**src/rtl/click_classifier.sv**
```systemverilog
// Groups debounced press pulses into single/double/triple click events.
// Latency: triple 1 clk after the third press; single/double WINDOW+1 clks after the last press.
// Backpressure: none; every press is accepted and the outputs are unqualified 1-clk pulses.
module click_classifier #(
    parameter int unsigned WINDOW = 30_000_000
) (
    input  logic       clk,
    input  logic       reset,
    input  logic       press,
    output logic       single_click,
    output logic       double_click,
    output logic       triple_click,
    output logic       busy,
    output logic [1:0] click_count
);

    typedef enum logic {
        ST_IDLE,
        ST_WAIT
    } state_t;

    localparam logic [31:0] LAST = 32'(WINDOW - 1);

    state_t      state, state_nxt;
    logic [1:0]  count, count_nxt;
    logic [31:0] timer, timer_nxt;
    logic        single_nxt, double_nxt, triple_nxt;

    always_ff @(posedge clk or posedge reset) begin
        if (reset) begin
            state        <= ST_IDLE;
            count        <= 2'd0;
            timer        <= 32'd0;
            single_click <= 1'b0;
            double_click <= 1'b0;
            triple_click <= 1'b0;
        end else begin
            state        <= state_nxt;
            count        <= count_nxt;
            timer        <= timer_nxt;
            single_click <= single_nxt;
            double_click <= double_nxt;
            triple_click <= triple_nxt;
        end
    end

    always_comb begin
        state_nxt  = state;
        count_nxt  = count;
        timer_nxt  = timer;
        single_nxt = 1'b0;
        double_nxt = 1'b0;
        triple_nxt = 1'b0;
        case (state)
            ST_IDLE: begin
                if (press) begin
                    count_nxt = 2'd1;
                    timer_nxt = 32'd0;
                    state_nxt = ST_WAIT;
                end
            end
            ST_WAIT: begin
                // A press in the timeout cycle still belongs to the open group.
                if (press) begin
                    timer_nxt = 32'd0;
                    if (count == 2'd2) begin
                        triple_nxt = 1'b1;
                        count_nxt  = 2'd0;
                        state_nxt  = ST_IDLE;
                    end else begin
                        count_nxt = count + 2'd1;
                    end
                end else if (timer == LAST) begin
                    single_nxt = (count == 2'd1);
                    double_nxt = (count == 2'd2);
                    count_nxt  = 2'd0;
                    timer_nxt  = 32'd0;
                    state_nxt  = ST_IDLE;
                end else begin
                    timer_nxt = timer + 32'd1;
                end
            end
            default: begin
                state_nxt = ST_IDLE;
                count_nxt = 2'd0;
                timer_nxt = 32'd0;
            end
        endcase
    end

    assign busy        = (state == ST_WAIT);
    assign click_count = count;

endmodule

```
**config.mk**
```make
export PLATFORM = ihp-sg13g2
export DESIGN_NAME = click_classifier
export DESIGN_NICKNAME = d
export VERILOG_FILES = /design/src/rtl/click_classifier.sv
export SDC_FILE = /design/constraint.sdc
export NUM_CORES = 1
export LEC_CHECK = 0
export BUFFER_PORTS_ARGS = -buffer_cell sg13g2_buf_2
export CORE_AREA = 25 25 124 127
export DETAILED_ROUTE_END_ITERATION = 8
export DIE_AREA = 0 0 149 152
export HOLD_SLACK_MARGIN = 0.03
export PLACE_DENSITY_LB_ADDON = 0.1
export SLEW_MARGIN = 20
export SYNTH_ARGS = -nofsm -noshare
export SYNTH_HDL_FRONTEND = slang
export SYNTH_SLANG_ARGS = --single-unit
export TNS_END_PERCENT = 20
```
**constraint.sdc**
```tcl
create_clock -name clk -period 4.6 [get_ports clk]
set_clock_uncertainty 0.05 [all_clocks]
set_input_delay 0 -clock clk [delete_from_list [all_inputs] [get_ports clk]]
set_output_delay 0 -clock clk [all_outputs]
set_load 0.005 [all_outputs]
```
==> impl_metrics.toml, run 1 <==
[hold_path]
hold_end = "timer[30]"
min_path_type = "primary input to flop"
hp-start = "press"
whs_path_depth = 3

[timing]
setup_tns_ns = 0
maxSlewHeadroom = 0.8286
fin_hold_ws_ns = 0.2390
slew_violations = 0
finalHoldViolations = 0
post-route-min-period_ns = 1.802
setup_viol = 0
rsz0062_at_grt = "no"
drv_fanout = 0
worst_slew_pin_slew_ns = 0.4297
period_share = 0.3918
fmax_mhz = 554.8

[synthesis]
yosysWarningCount = 1
synth-seq-area-share = 0.4919
ys.flop_type = "dfrbpq_1"
postSynthCellCount = 237
synthesis.nets = 240
ys_ff_latch = 38
synth_area_um2 = 3785
syn_avg_cell_area_um2 = 15.97
synth_cell_types = 26

[cts]
cts_sinks = 38
ctsHtreeMaxLevel = 3
cts.clk_slew.worst_paths_ns = 0.04
numCtsBuffers = 9
clk-insertion-delay-late_ns = 0.23
root_buffer = "buf_4"
clock_tree.buffer_depth = 2
post-cts-setup-buffer-count = 0
cts_tree = "built"

[setup_path]
cp.arrival_ns = 1.84
ff2ff_path_depth = 6
path_buf_inv = 1
r2r-start = "timer[0]"
worstPathRequired_ns = 4.64
worstSetupPathType = "flop to flop"
reg2reg_slack_ns = 2.80
crit_chain = "nand4_1, nor3_1, nand4_1, buf_1, or2_1, nor4_1"
crit_family = "simple AND/OR/NAND/NOR gates"
end_kind = "flop"
cpMostUsedCell = "nand4_1"
cp_max_fo = 8
r2r_end = "single_click"
max_stage_delay_ns = 0.40
start_kind = "flop"
slowest_stage = "nand4_1"

[drt]
viasPerCell = 6.563
route.detailed.drc = 0
dr.first_iter.drc_count = 114
drt-total-wl_mm = 6.840
firstDrtPassIters = 4
dr_total_vias = 1759
wl_per_cell_um = 25.52
ant_nets = 0

[run_status]
status = "finished clean"

[floorplanning]
core_um2 = 9671
die-area_um2 = 22650
rows = 26
initial_utilization = 0.3914
nWellTaps = 0
die_height_um = 152
die_w_um = 149
ios = 9

[pwr]
leakagePower_uw = 0.3574
ir_worst_vdd_mv = 1.404
power_density_nw_per_um2 = 173.6
p_total_uw = 712.5

[placement]
dp_hpwl_mm = 5.065
gp_congestion = 0.4596
port_buffers = 8

[grt]
first_global_vias = 1802
grt_pass1_wl_mm = 11.22
antenna_found_initial = 0
grt_max_degree = 9
grt_overflow = 0
grt_usage = 0.04514

[final_layout]
diodes = 0
layout_commonest_cell = "dfrbpq_1"
final_nets = 271
syn2layout_area_growth_pct = 8.437
final_cell_mix = "dfrbpq_1, nor2_1, buf_1, a21oi_1, nand3_1"
drive_gt1_frac = 0.07090

[flow_run]
max_cap_viol_count = 0
[how the worst max path moves through the flow]
stage,start,endpoint,slack [ns],cells past startpoint
finish,timer[0],single_click,2.80,6
global route,timer[0],single_click,2.61,6
CTS,timer[0],single_click,2.79,6
floorplan,timer[12],timer[31],3.10,5
global placement,timer[0],single_click,2.87,6
detailed placement,timer[0],single_click,2.79,6
[cells in the mapped netlist, drive strengths merged (6+ instances only)]
library cell	number	area, um2
a21oi	19	172.4
nand4	16	174.2
nand2	15	108.9
nor2	32	232.2
inv	10	54.43
nand3	17	154.2
dfrbpq	38	1862
buf	10	72.58
and2	6	54.43
o21ai	6	54.43
nor4	9	108.9
nor3	9	88.91
xor2	13	188.7
[kinds of logic (layout without fill, tap and decap cells)]
family / after synthesis / in the layout / synth area share
flops: 38 / 38 / 0.4919
buf+inv: 20 / 51 / 0.03356
simple gates: 130 / 130 / 0.3226
xor+xnor: 18 / 18 / 0.06903
compound gates: 28 / 28 / 0.06852
mux: 3 / 3 / 0.01438
[cell type report]
class,instances,area [um2]
repair buffers,30,250.4
clock inverters,2,10.89
multi-input cells,179,1796
clock buffers,9,130.6
inverters,10,54.43
fillers,614,5567
flip-flops and latches,38,1862
[sequential cells by signal, indices dropped and copies added, names as in the netlist]
| register | cells |
|---|---|
| click_count | 2 |
| timer | 32 |
| triple_click | 1 |
| single_click | 1 |
| double_click | 1 |
| busy | 1 |
[report_power, final]
group | switching (uW) | internal (uW) | total, uW
sequential | 14.4 | 475 | 489
combinational | 46.8 | 27.9 | 74.7
clock | 75.2 | 72.9 | 148
total | 136 | 576 | 713
[stage by stage]
step                  util  setup slack [ns]  instance area (um2)  instances
finish              0.4244             2.798                 4104        268
CTS                 0.4244             2.788                 4104        268
detailed placement  0.4064             2.794                 3930        255
floorplan                -             3.101                 3785        237
global route        0.4244             2.612                 4104        268
global placement    0.4064             2.867                 3930        255
[repair_timing]
| item | in CTS | in global routing |
|---|---|---|
| hold buffers | 2 | 0 |
| hold endpoints to repair | 7 | 0 |
| gates resized for setup | 0 | 0 |
[routing by layer]
metal / track usage / up-vias / part of all wire / wire length [um]
Metal5: 0 / - / 0 / 0
Metal4: 0 / 0 / 0.042 / 286
Metal3: 0.07086 / 38 / 0.45 / 3066
Metal2: 0.1139 / 794 / 0.51 / 3487
Metal1: - / 927 / - / -
[worst register-to-register path: stages, from the launching register on]
cell      delay [ns]
dfrbpq_1        0.23
nand4_1         0.37
nor3_1          0.17
nand4_1         0.40
buf_1           0.22
or2_1           0.13
nor4_1          0.09
(Power assumes the default switching activity.)
==> run 2: changes to the inputs <==
--- a/config.mk
+++ b/config.mk
@@ -5,10 +5,11 @@
 export SDC_FILE = /design/constraint.sdc
 export NUM_CORES = 1
 export LEC_CHECK = 0
+export ABC_AREA = 1
 export BUFFER_PORTS_ARGS = -buffer_cell sg13g2_buf_2
-export CORE_AREA = 25 25 124 127
+export CORE_AREA = 25 25 119 122
 export DETAILED_ROUTE_END_ITERATION = 8
-export DIE_AREA = 0 0 149 152
+export DIE_AREA = 0 0 144 147
 export HOLD_SLACK_MARGIN = 0.03
 export PLACE_DENSITY_LB_ADDON = 0.1
 export SLEW_MARGIN = 20
==> constraint.sdc (replaced) <==
create_clock -name clk -period 1.5 [get_ports clk]
set_clock_uncertainty 0.05 [all_clocks]
set_input_delay 0 -clock clk [delete_from_list [all_inputs] [get_ports clk]]
set_output_delay 0 -clock clk [all_outputs]
set_load 0.005 [all_outputs]
==> run 2 against run 1 <==
The flow now finishes with violations (setup timing). Non-clock buffer count increased by 27. Final area shrank 0.88%. Register-to-register slack got worse by 2.8 ns. Global-route usage is 0.17 points lower. Synthesized cell count decreased by 3.8%. Utilization grew 3.8 points. Sequential power grew to 3.0 times the previous value. Sequential cell count unchanged. Sequential share of layout area is 0.63 points higher. Maximum frequency increased by 19%. Hold slack better by 0.020 ns. Setup slack got worse by 2.8 ns. Critical path type unchanged. Highest routed layer unchanged.
==> impl_metrics.toml, run 2 <==
[synthesis]
synthesis.nets = 231
synth_area_um2 = 3438
ys_top_cells_by_area = "dfrbpq_1, nor2_1, nor3_1, inv_1, nand2_1"
ys.flop_type = "dfrbpq_1"
yosysMostFrequentCell = "dfrbpq_1"
synth_area_leader_cell = "dfrbpq_1"
syn_avg_cell_area_um2 = 15.08
ys_ff_latch = 38
postSynthCellCount = 228
synth_cell_types = 23
yosysWarningCount = 1
synth-seq-area-share = 0.5414
ys_top_cells_by_count = "dfrbpq_1, nor2_1, inv_1"
yosysTopAreaCellShare = 0.5414

[final_layout]
layout_commonest_cell = "buf_1"
final_nets = 296
largest_register_ff_count = 32
drive_gt1_frac = 0.1741
diodes = 0
syn2layout_area_growth_pct = 18.31
top_register = "timer"
final_cell_mix = "buf_1, nor2_1, inv_1, dfrbpq_1, nand2_1"

[cts]
ctsHtreeMaxLevel = 3
clk-insertion-delay-late_ns = 0.23
cts_tree = "built"
cts_sinks = 38
clock_tree.buffer_depth = 2
numCtsBuffers = 9
cts.clk_slew.worst_paths_ns = 0.04
root_buffer = "buf_4"

[grt]
grt_max_degree = 9
grt_usage = 0.04348
antenna_found_initial = 0
grt_overflow = 0
grt_pass1_wl_mm = 10.33
first_global_vias = 1787

[pwr]
power_frac_clock = 0.224
intPower_uw = 1704
power_density_nw_per_um2 = 503.3
leakagePower_uw = 0.3042
ir_worst_vdd_mv = 4.780
seqPwrFrac = 0.707
swShare = 0.1675
p_total_uw = 2047
net-switching-power_uw = 342.8
p_comb_frac = 0.069

[hold_path]
hp-start = "click_count[1]"
min_path_type = "flop to flop"

[setup_path]
worstPathRequired_ns = 1.55
cpMostUsedCell = "nand2_2"
start_kind = "flop"
cp.arrival_ns = 1.57
crit_chain = "nand2_2, nor2_2, nand2_2, nor3_2, nand3_1, buf_2, nor2_2, nand2_2, nor3_2, nand2_2, nor2_2, buf_1, o21ai_1, o21ai_1"
setup.worst_path.start = "timer[1]"
crit_family = "simple AND/OR/NAND/NOR gates"
cp_max_fo = 4
r2r-start = "timer[1]"
slowest_stage = "dfrbpq_2"
path_buf_inv = 2
max_stage_delay_ns = 0.20
worstSetupPathType = "flop to flop"
end_kind = "flop"

[timing]
maxSlewHeadroom = 0.9043
post-route-min-period_ns = 1.519
rsz0062_at_grt = "yes"
period_share = 1.012
fmax_mhz = 658.5
setup_viol = 4
finalHoldViolations = 0
fin_hold_ws_ns = 0.2590
drv_fanout = 0
worst_slew_pin_slew_ns = 0.2400
slew_violations = 0
setup_slack_ns = -0.01868

[floorplanning]
rows = 25
nWellTaps = 0
die-area_um2 = 21170
ios = 9
die_height_um = 147
die_w_um = 144
core_um2 = 8800
initial_utilization = 0.3907

[run_status]
status = "complete, but fails checks"
violations = "setup timing"

[drt]
route.detailed.drc = 0
dr.first_iter.drc_count = 125
drt-total-wl_mm = 6.236
ant_nets = 0
wl_per_cell_um = 21.28
dr_total_vias = 1688
viasPerCell = 5.761
firstDrtPassIters = 4

[flow_run]
max_cap_viol_count = 0

[placement]
dp_hpwl_mm = 4.583
port_buffers = 8
gp_congestion = 0.4413
## run 2: final timing paths
| path | slack, ns | endpoint | cells past startpoint |
|---|---|---|---|
| min reg2reg | 0.26 | single_click | 1 |
| max | -0.02 | timer[25] | 14 |
| min | 0.26 | single_click | 1 |
| max reg2reg | -0.02 | timer[25] | 14 |
| max in group asynchronous | 0.54 | timer[29] | 5 |
| min in group asynchronous | 0.31 | timer[13] | 3 |
## run 2: cell families (layout without fill, tap and decap cells)
kind of cell / after synthesis / in the layout / synth area share
flip-flops: 38 / 38 / 0.5414
AND/OR/NAND/NOR: 124 / 124 / 0.3166
buffers and inverters: 37 / 102 / 0.06333
XOR/XNOR: 1 / 1 / 0.004222
AO/OA/AOI/OAI: 28 / 28 / 0.07440
## run 2: power by group through the flow
stage                     logic [uW]  registers, uW  clock network [uW]
after floorplan                 71.0           1460                   0
after global placement           139           1460                   0
after detailed placement         137           1460                   0
after CTS                        141           1440                 480
after global routing             163           1450                 517
final                            142           1450                 458
## run 2: layout make-up
cell class | count | area, um2
fillers | 564 | 4732
flip-flops and latches | 38 | 1871
multi-input cells | 153 | 1397
repair buffers | 57 | 469.9
inverters | 34 | 188.7
clock buffers | 9 | 130.6
clock inverters | 2 | 10.89
## run 2: through the flow
stage / TNS [ns] / util / instance area (um2) / std cells / worst slack, ns
global placement: 0 / 0.4247 / 3738 / 266 / 0.01247
global route: -0.8252 / 0.4623 / 4068 / 293 / -0.1269
CTS: 0 / 0.4474 / 3937 / 282 / 0.001778
floorplan: 0 / - / 3438 / 228 / 0.05904
detailed placement: 0 / 0.4247 / 3738 / 266 / 0.004374
finish: -0.05162 / 0.4623 / 4068 / 293 / -0.01868
## run 2: metal layers
| metal | global-route usage | wire [um] | vias up |
|---|---|---|---|
| Metal5 | 0 | 0 | - |
| Metal4 | 0.0008673 | 135 | 0 |
| Metal3 | 0.06970 | 2842 | 33 |
| Metal2 | 0.1082 | 3257 | 749 |
| Metal1 | - | - | 906 |
## run 2: timing repair
item | CTS | global route
hold buffers | 2 | 0
endpoints found under the setup margin | 1 | 10
gates resized for setup | 2 | 14
setup buffers | 3 | 12
pin swaps | 2 | 11
gates cloned | 0 | 0
endpoints found under the hold margin | 5 | 0
